==> config.mk <==
export PLATFORM = asap7
export DESIGN_NAME = apb_host_master_flat
export DESIGN_NICKNAME = d
export VERILOG_FILES = /design/src/rtl/apb_host_pkg.sv /design/src/rtl/apb_host_master_if.sv /design/src/rtl/apb_timeout_cnt.sv /design/src/rtl/apb_host_master.sv /design/src/flat_wrapper.sv
export SDC_FILE = /design/constraint.sdc
export NUM_CORES = 1
export LEC_CHECK = 0
export ABC_AREA = 1
export BUFFER_PORTS_ARGS = -buffer_cell BUFx4_ASAP7_75t_R
export CAP_MARGIN = 0
export CORE_MARGIN = 3
export CORE_UTILIZATION = 48
export CORNER = BC
export DETAILED_ROUTE_END_ITERATION = 8
export GPL_TIMING_DRIVEN = 0
export PLACE_DENSITY = 0.79
export SETUP_SLACK_MARGIN = 2.0
export SYNTH_ARGS = -nofsm -noshare
export SYNTH_HDL_FRONTEND = slang
export SYNTH_SLANG_ARGS = --single-unit
==> constraint.sdc <==
# times in ps, capacitances in fF
create_clock -name pclk -period 320 [get_ports pclk]
set_clock_uncertainty 20 [all_clocks]
set_input_delay 0 -clock pclk [delete_from_list [all_inputs] [get_ports pclk]]
set_output_delay 0 -clock pclk [all_outputs]
set_load 0.5 [all_outputs]
==> src/rtl/apb_host_pkg.sv <==
// Shared types and constants for the APB host master and the serial-line bridge register bank.
package apb_host_pkg;

  localparam int unsigned ADDR_WIDTH = 16;

  localparam logic [ADDR_WIDTH-1:0] DATA_REG_ADDR   = 16'h0000;
  localparam logic [ADDR_WIDTH-1:0] CONFIG_REG_ADDR = 16'h0004;
  localparam logic [ADDR_WIDTH-1:0] STATUS_REG_ADDR = 16'h0008;

  typedef enum logic [1:0] {
    IDLE   = 2'd0,
    SETUP  = 2'd1,
    ACCESS = 2'd2
  } apb_state_t;

  typedef struct packed {
    logic                  write;
    logic [ADDR_WIDTH-1:0] addr;
    logic [31:0]           wdata;
    logic [3:0]            strb;
  } apb_cmd_t;

  // Reads carry no payload: wdata and strb are zeroed so they never reach the bus.
  function automatic apb_cmd_t make_cmd(input logic                  write,
                                        input logic [ADDR_WIDTH-1:0] addr,
                                        input logic [31:0]           wdata,
                                        input logic [3:0]            strb);
    apb_cmd_t cmd;
    cmd.write = write;
    cmd.addr  = addr;
    cmd.wdata = write ? wdata : 32'h0;
    cmd.strb  = write ? strb : 4'h0;
    return cmd;
  endfunction

endpackage

==> src/rtl/apb_host_master_if.sv <==
// Command/response streams and APB bus of the host master; master modport is the initiator side.
interface apb_host_master_if #(
  parameter int unsigned ADDR_WIDTH = apb_host_pkg::ADDR_WIDTH
);
  logic                  cmd_valid;
  logic                  cmd_ready;
  logic                  cmd_write;
  logic [ADDR_WIDTH-1:0] cmd_addr;
  logic [31:0]           cmd_wdata;
  logic [3:0]            cmd_strb;
  logic                  rsp_valid;
  logic                  rsp_ready;
  logic [31:0]           rsp_rdata;
  logic                  rsp_err;
  logic                  rsp_timeout;
  logic [ADDR_WIDTH-1:0] paddr;
  logic                  psel;
  logic                  penable;
  logic                  pwrite;
  logic [31:0]           pwdata;
  logic [3:0]            pstrb;
  logic [31:0]           prdata;
  logic                  pready;
  logic                  pslverr;

  modport master (
    input  cmd_valid, cmd_write, cmd_addr, cmd_wdata, cmd_strb, rsp_ready,
    input  prdata, pready, pslverr,
    output cmd_ready, rsp_valid, rsp_rdata, rsp_err, rsp_timeout,
    output paddr, psel, penable, pwrite, pwdata, pstrb
  );

  modport slave (
    output cmd_valid, cmd_write, cmd_addr, cmd_wdata, cmd_strb, rsp_ready,
    output prdata, pready, pslverr,
    input  cmd_ready, rsp_valid, rsp_rdata, rsp_err, rsp_timeout,
    input  paddr, psel, penable, pwrite, pwdata, pstrb
  );
endinterface

==> src/rtl/apb_timeout_cnt.sv <==
// ACCESS-phase wait-state counter; only compiled when APB_TIMEOUT_EN is defined.
`ifdef APB_TIMEOUT_EN
module apb_timeout_cnt #(
  parameter int unsigned TIMEOUT_CYCLES = 16
) (
  input  logic clk_i,
  input  logic rst_i,
  input  logic clear_i,
  input  logic stall_i,
  output logic expired_o
);
  logic [15:0] cnt_q, cnt_d;
  logic [16:0] cnt_next;

  assign cnt_next = {1'b0, cnt_q} + 17'd1;

  always_comb begin
    cnt_d = cnt_q;
    if (clear_i) begin
      cnt_d = '0;
    end else if (stall_i && (cnt_q != '1)) begin
      cnt_d = cnt_next[15:0];
    end
  end

  always_ff @(posedge clk_i or posedge rst_i) begin
    if (rst_i) begin
      cnt_q <= '0;
    end else begin
      cnt_q <= cnt_d;
    end
  end

  // Fires on the stalled cycle that would bring the count up to the limit.
  assign expired_o = stall_i && (cnt_next >= 17'(TIMEOUT_CYCLES));
endmodule
`endif

==> src/rtl/apb_host_master.sv <==
// APB3/APB4 initiator: one transfer in flight, valid/ready command in, valid/ready response out.
// Optional ACCESS timeout enabled by defining APB_TIMEOUT_EN.
module apb_host_master
  import apb_host_pkg::*;
#(
  parameter int unsigned ADDR_WIDTH     = apb_host_pkg::ADDR_WIDTH,
  parameter int unsigned TIMEOUT_CYCLES = 16
) (
  input logic               pclk,
  input logic               preset,
  apb_host_master_if.master bus
);
  // The command register uses the package address width; ADDR_WIDTH must not exceed it.
  localparam int unsigned PkgAddrW = apb_host_pkg::ADDR_WIDTH;

  apb_state_t  state_q, state_d;
  apb_cmd_t    cmd_q, cmd_d;
  logic        rsp_valid_q, rsp_valid_d;
  logic [31:0] rsp_rdata_q, rsp_rdata_d;
  logic        rsp_err_q, rsp_err_d;
  logic        rsp_timeout_q, rsp_timeout_d;
  logic        cmd_accept;
  logic        timeout_hit;

  assign bus.cmd_ready = !preset && (state_q == IDLE) && (!rsp_valid_q || bus.rsp_ready);
  assign cmd_accept    = bus.cmd_valid && bus.cmd_ready;

`ifdef APB_TIMEOUT_EN
  apb_timeout_cnt #(
    .TIMEOUT_CYCLES(TIMEOUT_CYCLES)
  ) u_timeout_cnt (
    .clk_i    (pclk),
    .rst_i    (preset),
    .clear_i  (state_q == SETUP),
    .stall_i  ((state_q == ACCESS) && !bus.pready),
    .expired_o(timeout_hit)
  );
`else
  logic unused_timeout_cfg;
  assign unused_timeout_cfg = ^TIMEOUT_CYCLES;
  assign timeout_hit        = 1'b0;
`endif

  always_comb begin
    state_d       = state_q;
    cmd_d         = cmd_q;
    rsp_valid_d   = rsp_valid_q;
    rsp_rdata_d   = rsp_rdata_q;
    rsp_err_d     = rsp_err_q;
    rsp_timeout_d = rsp_timeout_q;

    if (rsp_valid_q && bus.rsp_ready) begin
      rsp_valid_d = 1'b0;
    end

    case (state_q)
      IDLE: begin
        if (cmd_accept) begin
          cmd_d   = make_cmd(bus.cmd_write, PkgAddrW'(bus.cmd_addr), bus.cmd_wdata,
                             bus.cmd_strb);
          state_d = SETUP;
        end
      end
      SETUP: begin
        state_d = ACCESS;
      end
      ACCESS: begin
        // A completing pready wins over a timeout landing on the same cycle.
        if (bus.pready) begin
          rsp_valid_d   = 1'b1;
          rsp_rdata_d   = cmd_q.write ? 32'h0 : bus.prdata;
          rsp_err_d     = bus.pslverr;
          rsp_timeout_d = 1'b0;
          state_d       = IDLE;
        end else if (timeout_hit) begin
          rsp_valid_d   = 1'b1;
          rsp_rdata_d   = 32'h0;
          rsp_err_d     = 1'b1;
          rsp_timeout_d = 1'b1;
          state_d       = IDLE;
        end
      end
      default: begin
        state_d = IDLE;
      end
    endcase
  end

  always_ff @(posedge pclk or posedge preset) begin
    if (preset) begin
      state_q       <= IDLE;
      cmd_q         <= '0;
      rsp_valid_q   <= 1'b0;
      rsp_rdata_q   <= 32'h0;
      rsp_err_q     <= 1'b0;
      rsp_timeout_q <= 1'b0;
    end else begin
      state_q       <= state_d;
      cmd_q         <= cmd_d;
      rsp_valid_q   <= rsp_valid_d;
      rsp_rdata_q   <= rsp_rdata_d;
      rsp_err_q     <= rsp_err_d;
      rsp_timeout_q <= rsp_timeout_d;
    end
  end

  assign bus.psel        = (state_q != IDLE);
  assign bus.penable     = (state_q == ACCESS);
  assign bus.paddr       = ADDR_WIDTH'(cmd_q.addr);
  assign bus.pwrite      = bus.psel && cmd_q.write;
  assign bus.pwdata      = bus.psel ? cmd_q.wdata : 32'h0;
  assign bus.pstrb       = bus.psel ? cmd_q.strb : 4'h0;
  assign bus.rsp_valid   = rsp_valid_q;
  assign bus.rsp_rdata   = rsp_rdata_q;
  assign bus.rsp_err     = rsp_err_q;
  assign bus.rsp_timeout = rsp_timeout_q;
endmodule

==> src/flat_wrapper.sv <==
// flat-port wrapper written by rule: the top's interface ports become plain ports
module apb_host_master_flat import apb_host_pkg::*;
#(
  parameter int unsigned ADDR_WIDTH     = apb_host_pkg::ADDR_WIDTH,
  parameter int unsigned TIMEOUT_CYCLES = 16
)
  (pclk, preset, bus_cmd_valid, bus_cmd_write, bus_cmd_addr, bus_cmd_wdata, bus_cmd_strb, bus_rsp_ready, bus_prdata, bus_pready, bus_pslverr, bus_cmd_ready, bus_rsp_valid, bus_rsp_rdata, bus_rsp_err, bus_rsp_timeout, bus_paddr, bus_psel, bus_penable, bus_pwrite, bus_pwdata, bus_pstrb);
  apb_host_master_if #(.ADDR_WIDTH(ADDR_WIDTH)) bus_i ();
  input logic pclk;
  input logic preset;
  input wire logic [$bits(bus_i.cmd_valid)-1:0] bus_cmd_valid;
  input wire logic [$bits(bus_i.cmd_write)-1:0] bus_cmd_write;
  input wire logic [$bits(bus_i.cmd_addr)-1:0] bus_cmd_addr;
  input wire logic [$bits(bus_i.cmd_wdata)-1:0] bus_cmd_wdata;
  input wire logic [$bits(bus_i.cmd_strb)-1:0] bus_cmd_strb;
  input wire logic [$bits(bus_i.rsp_ready)-1:0] bus_rsp_ready;
  input wire logic [$bits(bus_i.prdata)-1:0] bus_prdata;
  input wire logic [$bits(bus_i.pready)-1:0] bus_pready;
  input wire logic [$bits(bus_i.pslverr)-1:0] bus_pslverr;
  output wire logic [$bits(bus_i.cmd_ready)-1:0] bus_cmd_ready;
  output wire logic [$bits(bus_i.rsp_valid)-1:0] bus_rsp_valid;
  output wire logic [$bits(bus_i.rsp_rdata)-1:0] bus_rsp_rdata;
  output wire logic [$bits(bus_i.rsp_err)-1:0] bus_rsp_err;
  output wire logic [$bits(bus_i.rsp_timeout)-1:0] bus_rsp_timeout;
  output wire logic [$bits(bus_i.paddr)-1:0] bus_paddr;
  output wire logic [$bits(bus_i.psel)-1:0] bus_psel;
  output wire logic [$bits(bus_i.penable)-1:0] bus_penable;
  output wire logic [$bits(bus_i.pwrite)-1:0] bus_pwrite;
  output wire logic [$bits(bus_i.pwdata)-1:0] bus_pwdata;
  output wire logic [$bits(bus_i.pstrb)-1:0] bus_pstrb;
  assign bus_i.cmd_valid = bus_cmd_valid;
  assign bus_i.cmd_write = bus_cmd_write;
  assign bus_i.cmd_addr = bus_cmd_addr;
  assign bus_i.cmd_wdata = bus_cmd_wdata;
  assign bus_i.cmd_strb = bus_cmd_strb;
  assign bus_i.rsp_ready = bus_rsp_ready;
  assign bus_i.prdata = bus_prdata;
  assign bus_i.pready = bus_pready;
  assign bus_i.pslverr = bus_pslverr;
  assign bus_cmd_ready = bus_i.cmd_ready;
  assign bus_rsp_valid = bus_i.rsp_valid;
  assign bus_rsp_rdata = bus_i.rsp_rdata;
  assign bus_rsp_err = bus_i.rsp_err;
  assign bus_rsp_timeout = bus_i.rsp_timeout;
  assign bus_paddr = bus_i.paddr;
  assign bus_psel = bus_i.psel;
  assign bus_penable = bus_i.penable;
  assign bus_pwrite = bus_i.pwrite;
  assign bus_pwdata = bus_i.pwdata;
  assign bus_pstrb = bus_i.pstrb;
  apb_host_master #(.ADDR_WIDTH(ADDR_WIDTH), .TIMEOUT_CYCLES(TIMEOUT_CYCLES)) u_core (.pclk(pclk), .preset(preset), .bus(bus_i));
endmodule
## Word level (Yosys, flattened, before mapping)

Cells that the tools add are included.

| word-level totals | value |
|---|---|
| register bits | 90 |
| word-level logic and storage cells | 40 |

| cells by class | value |
|---|---|
| equality and inequality tests | 4 |
| muxes and demuxes | 14 |
| reduce and logical (&&, ||, !) cells | 13 |

Operator list:

| operator | count |
|---|---|
| 2-to-1 mux 32 bit | 4 |
| 2-to-1 mux 4 bit | 2 |
| one-hot mux 2 bit (3 select lines) | 1 |
| AND reduction 2 bit | 3 |
| logical AND 1 bit | 5 |
| 2-to-1 mux 1 bit | 5 |
| 2-to-1 mux 2 bit | 2 |
| equality test 2 x 1 -> 1 bit, second input constant | 1 |
| equality test 2 bit, second input constant | 1 |
| zero test 1 bit | 2 |
| zero test 2 bit | 1 |
| != test 2 x 1 -> 1 bit, second input constant | 1 |
| != test 2 bit, second input constant | 1 |
| nonzero test 2 bit | 1 |
| logical OR 1 bit | 1 |

## Depth between registers and ports, before layout

Gate-level depths: netlist (run 1).

| logic depth | value |
|---|---|
| depth after elaboration | 6 |
| mapped depth | 7 |

## Worst setup path after synthesis (run 1)

OpenSTA, ideal clock, no wires.

| timing | value |
|---|---|
| path kind | in2reg |
| start | input port preset |
| end | register u_core.cmd_q (netlist bit u_core.bus.paddr[10]) |
| library setup time | 15.0 ps |
| arrival time | 307.6 ps |
| setup slack | -22.6 ps |
| stages | 5 |
| path through | INVx1 NAND2x2 BUFx6f OAI21x1 NAND2x1 |

| between the ends | value |
|---|---|
| longest elaborated chain between the ends | 5 |

Ends and longest elaborated chain:

| element | RTL line | RTL |
|---|---|---|
| start: declaration | flat_wrapper.sv:10 | `input logic preset;` |
| zero test 1 bit (no line) | -- |  |
| logical AND 1 bit (2 in series) | apb_host_master.sv:25 | `assign bus.cmd_ready = !preset && (state_q == IDLE) && (!rsp_valid_q \|\| bus.rsp_ready);` |
| logical AND 1 bit | apb_host_master.sv:26 | `assign cmd_accept = bus.cmd_valid && bus.cmd_ready;` |
| AND reduction 2 bit (no line) | -- |  |
| end signal: assignment | apb_host_master.sv:99 | `cmd_q <= cmd_d;` |
| end: declaration | apb_host_master.sv:17 | `apb_cmd_t cmd_q, cmd_d;` |

No other way between the ends.
A chain may end at the register's enable or synchronous reset.

## Final worst setup path (run 1)

| timing | value |
|---|---|
| start | register u_core.state_q[0] |
| end | output port bus_pwdata[5] |

| between the ends | value |
|---|---|
| longest elaborated chain between the ends | 2 |

Ends and longest elaborated chain:

| element | RTL line | RTL |
|---|---|---|
| start: declaration | apb_host_master.sv:16 | `apb_state_t state_q, state_d;` |
| start signal: assignment | apb_host_master.sv:98 | `state_q <= state_d;` |
| nonzero test 2 bit | apb_host_master.sv:107 | `assign bus.psel = (state_q != IDLE);` |
| 2-to-1 mux 32 bit | apb_host_master.sv:111 | `assign bus.pwdata = bus.psel ? cmd_q.wdata : 32'h0;` |
| end: declaration | flat_wrapper.sv:29 | `output wire logic [$bits(bus_i.pwdata)-1:0] bus_pwdata;` |

No other way between the ends.

==> reports/metrics.cfg, run 1 <==
[run_status]
result_of_the_run=complete, no violations

[hold_path]
worst_hold_path_type=input port to flop

[timing]
hold_viol=0
fin_hold_ws_ps=2.576
least_margin_pin_slew_ps=117.6
fmax_mhz=4125
pins_over_their_slew_limit=0
final.min_clock_period_ps=242.4
setup_violations_final=0
slew-limit-headroom=0.6324
final_clock_period_utilization_by_the_worst_path=0.7575
final.setup.tns_ps=0
grt_setup_unrepaired=no

[cts]
clock_pin_transition_on_the_worst_setup_and_hold_timing_paths_ps=21
clock_latency_ps=49
tritoncts_clock_tree=built
cts.root.buffer_cell=BUFx4_ASAP7_75t_R
ctsResizeCount=0
numClockSinks=89
htreeDepth=3
cts-root-to-sink-buffers=2
tritoncts.num_buffers=9

[final_layout]
nNetsFinal=1341
register_area_um2=33.74
multi_input_area_um2=35.68
area_growth_synth_to_finish_pct=70.44
fillers=586
layout_common_cells=BUFx2_ASAP7_75t_R (428), BUFx4_ASAP7_75t_R (188), AND2x2_ASAP7_75t_R (105), INVx1_ASAP7_75t_R (90)
drive_above_1_share=0.6016
most_common_cell_after_layout_fill_and_taps_aside=BUFx2_ASAP7_75t_R
insertedDiodeCount=0
final_core_utilization=0.8498

[placement]
detailedPlacementHpwl_mm=1.701
place_congestion=0.5481
place.port_buffers=178

[pwr]
power.density_cell_area_nw_per_um2=15920
fin_total_pwr_mw=2.151
cellLeakagePower_nw=78.07
irDropWorstVdd_v=0.004915

[floorplan]
floorplan.die.width_um=18.85
core_area_um2=159.0
die_h_um=18.85
floorplan.rows=46
design.die.area_um2=355.3
io-pin-count=182
initial_utilization=0.4986

[flow_run]
cap_violations=0

[grt]
globalRoutem4Util=0.05649
grt_most_used_layer=M3
grt_pass1_wl_mm=3.763
globalRoutem3Util=0.1631
global_route.overflow_total=0
grt_use_total=0.08223
use_m2=0.1540
grt_pass1_vias=6788
pin_count_of_the_biggest_net_entering_global_routing=91

[synthesis]
synth_area_um2=79.26
syn-mean-instance-area_um2=0.1367
post_synth_num_cell_types=19
seq_area_frac_synth=0.4257
synth.yosys.warnings=1
postSynthRegisterBits=89
post_synth_inst_count=580

[critical_path]
startpoint_type=flop
crit_required_ps=300
critPathBufInv=3
crit_slowest_cell=DFFASRHQNx1_ASAP7_75t_R
criticalPathCategory=flop to output pin
cp_top_family=buffers and inverters
timing.critical_path.fanout_max=10
timing.critical_path.arrival_ps=222
setup.worst_path.end_class=output pin
worst_path_most_repeated_cell=BUFx2_ASAP7_75t_R
critical_path_cell_by_cell=NAND2x2, BUFx2, BUFx2, AND2x2, BUFx4
max_stage_delay_ps=57

[detailed_routing]
routed_wire_length_per_instance_um=2.025
detail_route.vias_per_cell=5.753
detail_route.iter0.violations=85
drt_drc_violations_left=0
vias=7749
drt.antenna.violating_nets=0
routed_wl_mm=2.728
1st_pass_router_iterations=4

power breakdown:
group          internal, mW  switching [mW]  total (mW)
logic                 0.703           0.484        1.19
registers             0.576          0.0920       0.668
clock network         0.139           0.156       0.295
total                  1.42           0.732        2.15
Yosys cell counts:
cell type / count / area, um2
BUFx12f_ASAP7_75t_R: 5 / 1.312
OAI21x1_ASAP7_75t_R: 53 / 6.182
NAND2x1_ASAP7_75t_R: 54 / 4.724
NAND2x2_ASAP7_75t_R: 2 / 0.2916
NAND3x1_ASAP7_75t_R: 53 / 8.500
AND2x2_ASAP7_75t_R: 105 / 9.185
NOR2x1_ASAP7_75t_R: 36 / 3.149
BUFx6f_ASAP7_75t_R: 8 / 1.166
BUFx4_ASAP7_75t_R: 1 / 0.1021
INVx2_ASAP7_75t_R: 1 / 0.05832
TIEHIx1_ASAP7_75t_R: 1 / 0.04374
NOR3x2_ASAP7_75t_R: 1 / 0.2916
BUFx3_ASAP7_75t_R: 5 / 0.4374
DFFASRHQNx1_ASAP7_75t_R: 89 / 33.74
TIELOx1_ASAP7_75t_R: 1 / 0.04374
BUFx2_ASAP7_75t_R: 37 / 2.697
INVx1_ASAP7_75t_R: 91 / 3.980
NOR2x2_ASAP7_75t_R: 2 / 0.2916
AO21x1_ASAP7_75t_R: 35 / 3.062
worst register-to-register path, delay by kind of cell, from the launching register on:
kind	cells	stage delay, ps
buffers and inverters	4	68
DFF	1	56
and+or+nand+nor	4	72
what timing repair did:
| item | in CTS | in global routing |
|---|---|---|
| setup endpoints to repair | 0 | 0 |
| hold buffers | 192 | 199 |
| endpoints found under the hold margin | 88 | 89 |
| setup buffers | 0 | 0 |
state kept, by name, indices dropped and copies added, names as in the netlist:
register,flops
u_core.bus.rsp_valid,1
u_core.bus.rsp_rdata,32
u_core.state_q,2
u_core.cmd_q,37
u_core.bus.rsp_err,1
u_core.bus.paddr,16
cell type report:
class	instances	area share
tie	90	0.02914
sequential	89	0.2498
tap	92	0.01986
clock buffer	12	0.01198
timing repair buffer	571	0.3502
multi-input combinational	341	0.2641
inverter	92	0.03001
clock inverter	4	0.002590
buffer	56	0.04231
metal layers:
metal / part of all wire / up-vias / wire length (um)
M1: - / 2984 / -
M2: 0.31 / 4095 / 850
M3: 0.49 / 566 / 1343
M4: 0.15 / 102 / 396
M5: 0.051 / 2 / 138
M6: 0 / 0 / 0
M7: 0 / - / 0
cell families after synthesis:
family	after synthesis	share of synthesized area
and+or+nand+nor	253	0.3335
buffers and inverters	148	0.1231
DFF	89	0.4257
AOI/OAI and AO/OA	88	0.1166
other	2	0.001104
worst paths after layout:
path                                               startpoint  depth (start not counted)  slack, ps                          endpoint
worst max-delay path            u_core.state_q[0]$_DFFE_PP0P_                          5         78                     bus_pwdata[5]
worst min-delay path                          bus_cmd_addr[1]                          7          3   u_core.bus.paddr[1]$_DFFE_PP0P_
worst max register to register  u_core.state_q[0]$_DFFE_PP0P_                          8         93  u_core.bus.paddr[14]$_DFFE_PP0P_
worst min register to register   u_core.cmd_q[28]$_DFFE_PP0P_                          3         25      u_core.cmd_q[28]$_DFFE_PP0P_
max in group asynchronous                              preset                          7        218       u_core.cmd_q[0]$_DFFE_PP0P_
min in group asynchronous                              preset                          7          6       u_core.cmd_q[2]$_DFFE_PP0P_
stage by stage:
stage	area, um2	setup WS [ps]	cells
finish	135.1	77.59	1347
global route	135.1	70.17	1347
CTS	119.9	67.47	1146
detailed placement	104.0	28.40	938
global placement	104.0	32.81	938
floorplan	83.12	90.13	668
No activity file was read; power rests on OpenSTA's default activity.
==> run 2: changes to the inputs <==
clock period = 220 ps   (was 320 ps; I/O delays follow)
==> run 2 against run 1 <==
- global-route usage shrank 0.13 points
- clock power grew 37%
- wire length rose by 1.6%
- register-to-register slack worse by 85 ps
- non-clock buffer count is 8 lower
- via count is 0.25% lower
- first-iteration DRC count is 12% lower
- setup slack lost 70 ps
- core utilization shrank 0.35 points
==> reports/metrics.cfg, run 2 (synthesized netlist as in run 1, its figures left out) <==
[detailed_routing]
drt.antenna.violating_nets=0  ; unchanged
detail_route.vias_per_cell=5.773  ; was 5.753
drt_drc_violations_left=0  ; unchanged
routed_wl_mm=2.772  ; was 2.728 mm
routed_wire_length_per_instance_um=2.070  ; was 2.025 um
1st_pass_router_iterations=4  ; unchanged
detail_route.iter0.violations=75  ; was 85
vias=7730  ; was 7749

[timing]
fmax_mhz=4710
hold_viol=0  ; unchanged
pins_over_their_slew_limit=0  ; unchanged
final.setup.tns_ps=0  ; unchanged
final.min_clock_period_ps=212.3
fin_hold_ws_ps=0.4262  ; was 2.576 ps
final_clock_period_utilization_by_the_worst_path=0.9651
slew-limit-headroom=0.6382  ; was 0.6324
least_margin_pin_slew_ps=115.8  ; was 117.6 ps
grt_setup_unrepaired=yes  ; was no
setup_violations_final=0  ; unchanged

[final_layout]
nNetsFinal=1333  ; was 1341
insertedDiodeCount=0  ; unchanged
area_growth_synth_to_finish_pct=69.74  ; was 70.44%
largest_reg_flops=37  ; unchanged
layout_common_cells=BUFx2_ASAP7_75t_R (412), BUFx4_ASAP7_75t_R (188), AND2x2_ASAP7_75t_R (105), INVx1_ASAP7_75t_R (90)  ; was BUFx2_ASAP7_75t_R (428), BUFx4_ASAP7_75t_R (188), AND2x2_ASAP7_75t_R (105), INVx1_ASAP7_75t_R (90)
drive_above_1_share=0.5990  ; was 0.6016
most_common_cell_after_layout_fill_and_taps_aside=BUFx2_ASAP7_75t_R  ; unchanged
regMostFlops=u_core.cmd_q  ; unchanged

[floorplan]
floorplan.rows=46  ; unchanged
die_h_um=18.85  ; unchanged
initial_utilization=0.4986  ; unchanged
design.die.area_um2=355.3  ; unchanged
floorplan.die.width_um=18.85  ; unchanged
core_area_um2=159.0  ; unchanged
io-pin-count=182  ; unchanged

[grt]
global_route.overflow_total=0  ; unchanged
grt_pass1_wl_mm=3.696  ; was 3.763 mm
grt_pass1_vias=6802  ; was 6788
grt_use_total=0.08091  ; was 0.08223
pin_count_of_the_biggest_net_entering_global_routing=91  ; unchanged

[hold_path]
worst_hold_path_type=input port to flop  ; unchanged
timing.hold.worst_path_depth=7  ; unchanged
hp-start=bus_cmd_addr[15]  ; was bus_cmd_addr[1]
hold_critical_path_endpoint=u_core.bus.paddr[15]$_DFFE_PP0P_  ; was u_core.bus.paddr[1]$_DFFE_PP0P_

[pwr]
cellLeakagePower_nw=75.99  ; was 78.07 nW
power.density_cell_area_nw_per_um2=22920  ; was 15920 nW/um2
fin_total_pwr_mw=3.084  ; was 2.151 mW
irDropWorstVdd_v=0.007321  ; was 0.004915 V

[cts]
clock_pin_transition_on_the_worst_setup_and_hold_timing_paths_ps=20  ; was 21 ps
tritoncts_clock_tree=built  ; unchanged
clock_latency_ps=48  ; was 49 ps
tritoncts.num_buffers=9  ; unchanged
cts.root.buffer_cell=BUFx4_ASAP7_75t_R  ; unchanged
cts-root-to-sink-buffers=2  ; unchanged
numClockSinks=89  ; unchanged
htreeDepth=3  ; unchanged

[critical_path]
startpoint_type=flop  ; unchanged
timing.critical_path.fanout_max=10  ; unchanged
worst_r2r_startpoint=u_core.state_q[0]$_DFFE_PP0P_  ; unchanged
worst-r2r-setup-slack_ps=8  ; was 93 ps
r2r-end=u_core.bus.rsp_rdata[18]$_DFFE_PP0P_  ; was u_core.bus.paddr[14]$_DFFE_PP0P_
crit_required_ps=235  ; was 300 ps
setup.worst_path.end_class=flop  ; was output pin
criticalPathCategory=flop to flop  ; was flop to output pin
timing.critical_path.arrival_ps=228  ; was 222 ps
r2r.worst_path.cells=8  ; unchanged

[run_status]
result_of_the_run=complete, no violations  ; unchanged

[placement]
detailedPlacementHpwl_mm=1.679  ; was 1.701 mm
place_congestion=0.5365  ; was 0.5481
place.port_buffers=178  ; unchanged

[flow_run]
cap_violations=0  ; unchanged

==> run 2: cell count changes in the layout (fill, tap and decap cells not counted) <==
cell and change:
BUFx16f_ASAP7_75t_R -1, BUFx6f_ASAP7_75t_R +2, BUFx4f_ASAP7_75t_R +3, BUFx12_ASAP7_75t_R -1
BUFx3_ASAP7_75t_R +7, INVx5_ASAP7_75t_R -2, BUFx2_ASAP7_75t_R -16, BUFx8_ASAP7_75t_R +1
INVx2_ASAP7_75t_R -1
==> run 2: metal layers <==
metal / wire (um) / track usage
M2: 814 / 0.1501
M3: 1435 / 0.1621
M4: 387 / 0.04947
M5: 134 / 0.03438
M6: 0 / 0
M7: 0 / 0
==> run 2: worst max path at each step <==
stage / startpoint / endpoint / slack (ps) / cells past startpoint
finish: u_core.state_q[0]$_DFFE_PP0P_ / u_core.bus.rsp_rdata[18]$_DFFE_PP0P_ / 8 / 8
global route: u_core.state_q[0]$_DFFE_PP0P_ / bus_cmd_ready / -0.2 / 5
CTS: u_core.state_q[0]$_DFFE_PP0P_ / u_core.bus.paddr[4]$_DFFE_PP0P_ / 4 / 8
detailed placement: preset / u_core.bus.paddr[9]$_DFFE_PP0P_ / -27 / 6
global placement: preset / u_core.bus.paddr[11]$_DFFE_PP0P_ / -24 / 6
floorplan: preset / u_core.bus.paddr[10]$_DFFE_PP0P_ / 30 / 5
==> run 2: report_power, final <==
group,internal [mW],switching [mW]
combinational,1.01,0.700
sequential,0.839,0.134
clock,0.199,0.206
total,2.04,1.04
==> run 2: worst max-delay path: stages (launching register included) <==
cell                     delay [ps]
DFFASRHQNx1_ASAP7_75t_R          51
BUFx3_ASAP7_75t_R                20
NAND2x1_ASAP7_75t_R              12
NOR2x1_ASAP7_75t_R               14
BUFx6f_ASAP7_75t_R               19
BUFx6f_ASAP7_75t_R               19
NOR2x1_ASAP7_75t_R                9
AO21x1_ASAP7_75t_R               14
BUFx2_ASAP7_75t_R                14
==> run 2: final cells by class <==
type                            count  area [um2]
Inverter                           92       4.068
Tap cell                           92       2.683
Tie cell                           90       3.937
Sequential cell                    89       33.74
Buffer                             56       5.861
Timing Repair Buffer              563       46.71
Multi-Input combinational cell    341       35.68
Clock inverter                      1     0.07290
Clock buffer                       15       1.779
Fill cell                         611       24.42
==> run 2: repair_timing <==
item / 4_1_cts / 5_1_grt
resized for setup: 3 / 4
endpoints found under the setup margin: 21 / 27
pin swaps: 2 / 0
hold buffers: 192 / 184
setup buffers: 3 / 5
hold endpoints to repair: 177 / 92
==> run 2: per-stage QoR <==
step                        util  setup slack, ps  instances  area (um2)
after floorplan                -            30.07        668       83.14
after global placement    0.6542           -23.97        938       104.0
after detailed placement  0.6542           -27.41        938       104.0
after CTS                 0.7558            4.326       1149       120.1
after global routing      0.8464          -0.2455       1339       134.5
final                     0.8464            7.679       1339       134.5
==> run 3: changes to the inputs <==
CELL_PAD_IN_SITES_DETAIL_PLACEMENT = 1   (was unset)
CELL_PAD_IN_SITES_GLOBAL_PLACEMENT = 2   (was unset)
CORE_UTILIZATION = 31   (was 48)
PLACE_DENSITY = 0.8   (was 0.79)
==> run 3 against run 2 <==
- sequential cell count unchanged
- critical path depth unchanged
- sequential share of layout area decreased by 0.38 points
- combinational power about the same
- register-to-register slack got worse by 3 ps
- clock power increased by 3%
- wire length increased by 4.3%
- critical endpoint is now u_core.cmd_q[9]$_DFFE_PP0P_
==> reports/metrics.cfg, run 3 (synthesized netlist as in run 1, its figures left out) <==
[final_layout]
largest_reg_flops=37  ; unchanged
drive_above_1_share=0.6051  ; was 0.5990
layout_common_cells=BUFx2_ASAP7_75t_R (428), BUFx4_ASAP7_75t_R (188), AND2x2_ASAP7_75t_R (105), INVx1_ASAP7_75t_R (90)  ; was BUFx2_ASAP7_75t_R (412), BUFx4_ASAP7_75t_R (188), AND2x2_ASAP7_75t_R (105), INVx1_ASAP7_75t_R (90)
most_common_cell_after_layout_fill_and_taps_aside=BUFx2_ASAP7_75t_R  ; unchanged
fillers=1945  ; was 611
regMostFlops=u_core.cmd_q  ; unchanged
insertedDiodeCount=0  ; unchanged
fin_cells=1382  ; was 1339
register_area_um2=33.74  ; unchanged
nNetsFinal=1352  ; was 1333
area_growth_synth_to_finish_pct=72.37  ; was 69.74%
multi_input_area_um2=35.68  ; unchanged

[cts]
clock_latency_ps=49  ; was 48 ps
cts-root-to-sink-buffers=2  ; unchanged
numClockSinks=89  ; unchanged
htreeDepth=3  ; unchanged
tritoncts.num_buffers=9  ; unchanged
tritoncts_clock_tree=built  ; unchanged
cts.root.buffer_cell=BUFx4_ASAP7_75t_R  ; unchanged
clock_pin_transition_on_the_worst_setup_and_hold_timing_paths_ps=24  ; was 20 ps

[detailed_routing]
1st_pass_router_iterations=4  ; unchanged
routed_wl_mm=2.892  ; was 2.772 mm
detail_route.iter0.violations=148  ; was 75
vias=7499  ; was 7730
detail_route.vias_per_cell=5.426  ; was 5.773
routedLengthm2_mm=1.019  ; was 814 um
drt.antenna.violating_nets=0  ; unchanged
routed_wire_length_per_instance_um=2.093  ; was 2.070 um
drt_drc_violations_left=0  ; unchanged
dr_wl_m4_um=345  ; was 387 um
dr_wl_m3_mm=1.372  ; was 1.435 mm

[placement]
place_congestion=0.5167  ; was 0.5365
placedCellCount=963  ; was 938
detailedPlacementHpwl_mm=1.804  ; was 1.679 mm
place.port_buffers=178  ; unchanged

[critical_path]
setup.worst_path.end_class=flop  ; unchanged
critical_path_cell_by_cell=NAND2x2, BUFx3, NOR3x2, BUFx3, BUFx12f, NAND3x1, BUFx2, NAND2x1  ; was BUFx3, NAND2x1, NOR2x1, BUFx6f, BUFx6f, NOR2x1, AO21x1, BUFx2
startpoint_type=flop  ; unchanged
cp_top_family=buffers and inverters  ; unchanged
max_stage_delay_ps=51  ; about the same
worst_path_most_repeated_cell=BUFx3_ASAP7_75t_R
timing.critical_path.fanout_max=10  ; unchanged
criticalPathCategory=flop to flop  ; unchanged
crit_slowest_cell=DFFASRHQNx1_ASAP7_75t_R  ; unchanged
critPathBufInv=4  ; unchanged
crit_required_ps=238  ; was 235 ps
timing.critical_path.arrival_ps=233  ; was 228 ps

[flow_run]
cap_violations=0  ; unchanged

[timing]
hold_viol=0  ; unchanged
final_clock_period_utilization_by_the_worst_path=0.9797  ; was 0.9651
pins_over_their_slew_limit=0  ; unchanged
slew-limit-headroom=0.6157  ; was 0.6382
fin_hold_ws_ps=4.438  ; was 0.4262 ps
least_margin_pin_slew_ps=123.0  ; was 115.8 ps
final.min_clock_period_ps=215.5  ; was 212.3 ps
grt_setup_unrepaired=yes  ; unchanged
fmax_mhz=4639  ; was 4710 MHz
setup_violations_final=0  ; unchanged

[floorplan]
io-pin-count=182  ; unchanged
floorplan.die.width_um=21.99  ; was 18.85 um
floorplan.rows=58  ; was 46
design.die.area_um2=483.5  ; was 355.3 um2
initial_utilization=0.3177  ; was 0.4986
core_area_um2=249.5  ; was 159.0 um2
die_h_um=21.99  ; was 18.85 um

[grt]
pin_count_of_the_biggest_net_entering_global_routing=49  ; was 91
grt_pass1_wl_mm=3.754  ; was 3.696 mm
grt_pass1_vias=6452  ; was 6802
grt_use_total=0.06228  ; was 0.08091
global_route.overflow_total=0  ; unchanged

[run_status]
result_of_the_run=complete, no violations  ; unchanged

[pwr]
power.density_cell_area_nw_per_um2=22470  ; was 22920 nW/um2
irDropWorstVdd_v=0.01107  ; was 0.007321 V
cellLeakagePower_nw=76.81  ; was 75.99 nW

[hold_path]
worst_hold_path_type=input port to flop  ; unchanged

run 3: cell count changes in the layout (fill, tap and decap cells not counted):
cell,before,now
INVx5_ASAP7_75t_R,0,3
BUFx3_ASAP7_75t_R,12,13
BUFx12_ASAP7_75t_R,2,1
BUFx2_ASAP7_75t_R,412,428
BUFx8_ASAP7_75t_R,1,2
BUFx4f_ASAP7_75t_R,3,2
run 3: worst paths after layout:
path                                               start                                    to  slack [ps]  cells past startpoint
max                        u_core.state_q[0]$_DFFE_PP0P_           u_core.cmd_q[9]$_DFFE_PP0P_           4                      8
min                                       bus_prdata[25]  u_core.bus.rsp_rdata[25]$_DFFE_PP0P_           4                      7
max reg2reg                u_core.state_q[0]$_DFFE_PP0P_           u_core.cmd_q[9]$_DFFE_PP0P_           4                      8
min reg2reg                 u_core.cmd_q[32]$_DFFE_PP0P_          u_core.cmd_q[32]$_DFFE_PP0P_          25                      3
max in group asynchronous                         preset   u_core.bus.rsp_rdata[1]$_DFFE_PP0P_          88                      8
min in group asynchronous                         preset           u_core.cmd_q[2]$_DFFE_PP0P_           9                      7
run 3: final cells by class:
type                    instances  area share
multi-input cells             341      0.2612
well taps                     116     0.02476
repair buffers                582      0.3517
plain buffers                  56     0.04312
flip-flops and latches         89      0.2470
clock buffers                  12     0.01099
clock inverters                 4    0.002775
inverters                      92     0.02978
tie cells                      90     0.02882
run 3: metrics by stage:
step	instance area (um2)	power, mW	setup WS [ps]	util	TNS, ps
after global routing	136.6	3.207	0.3501	0.5476	0
after detailed placement	105.0	2.335	-3.441	0.4209	-51.29
after floorplan	83.14	1.802	30.07	-	0
after global placement	104.7	2.327	-33.21	0.4196	-1561
after CTS	121.6	2.987	2.124	0.4873	0
final	136.6	3.070	4.456	0.5476	0
run 3: repair_timing:
item | CTS | global route
resized for setup | 3 | 5
hold endpoints to repair | 135 | 101
setup buffers | 3 | 5
hold buffers | 197 | 198
pin swaps | 2 | 2
endpoints found under the setup margin | 21 | 37
run 3: routing by layer:
metal | up-vias | track usage | part of all wire
M7 | - | 0 | 0
M6 | 0 | 0 | 0
M5 | 2 | 0.02477 | 0.053
M4 | 109 | 0.04446 | 0.12
M3 | 311 | 0.1145 | 0.47
M2 | 4071 | 0.1239 | 0.35
M1 | 3006 | - | -
run 3: where the power goes:
part / total (mW) / leakage (nW) / switching (mW) / internal [mW]
Combinational: 1.69 / 65.5 / 0.675 / 1.01
Clock: 0.418 / 1.51 / 0.235 / 0.183
Sequential: 0.965 / 9.83 / 0.127 / 0.838
Total: 3.07 / 76.8 / 1.04 / 2.03
run 3: worst min-delay path, delay by kind of cell:
kind / cells / cell delay, ps
compound gates: 1 / 13
buf+inv: 5 / 64
simple gates: 1 / 12
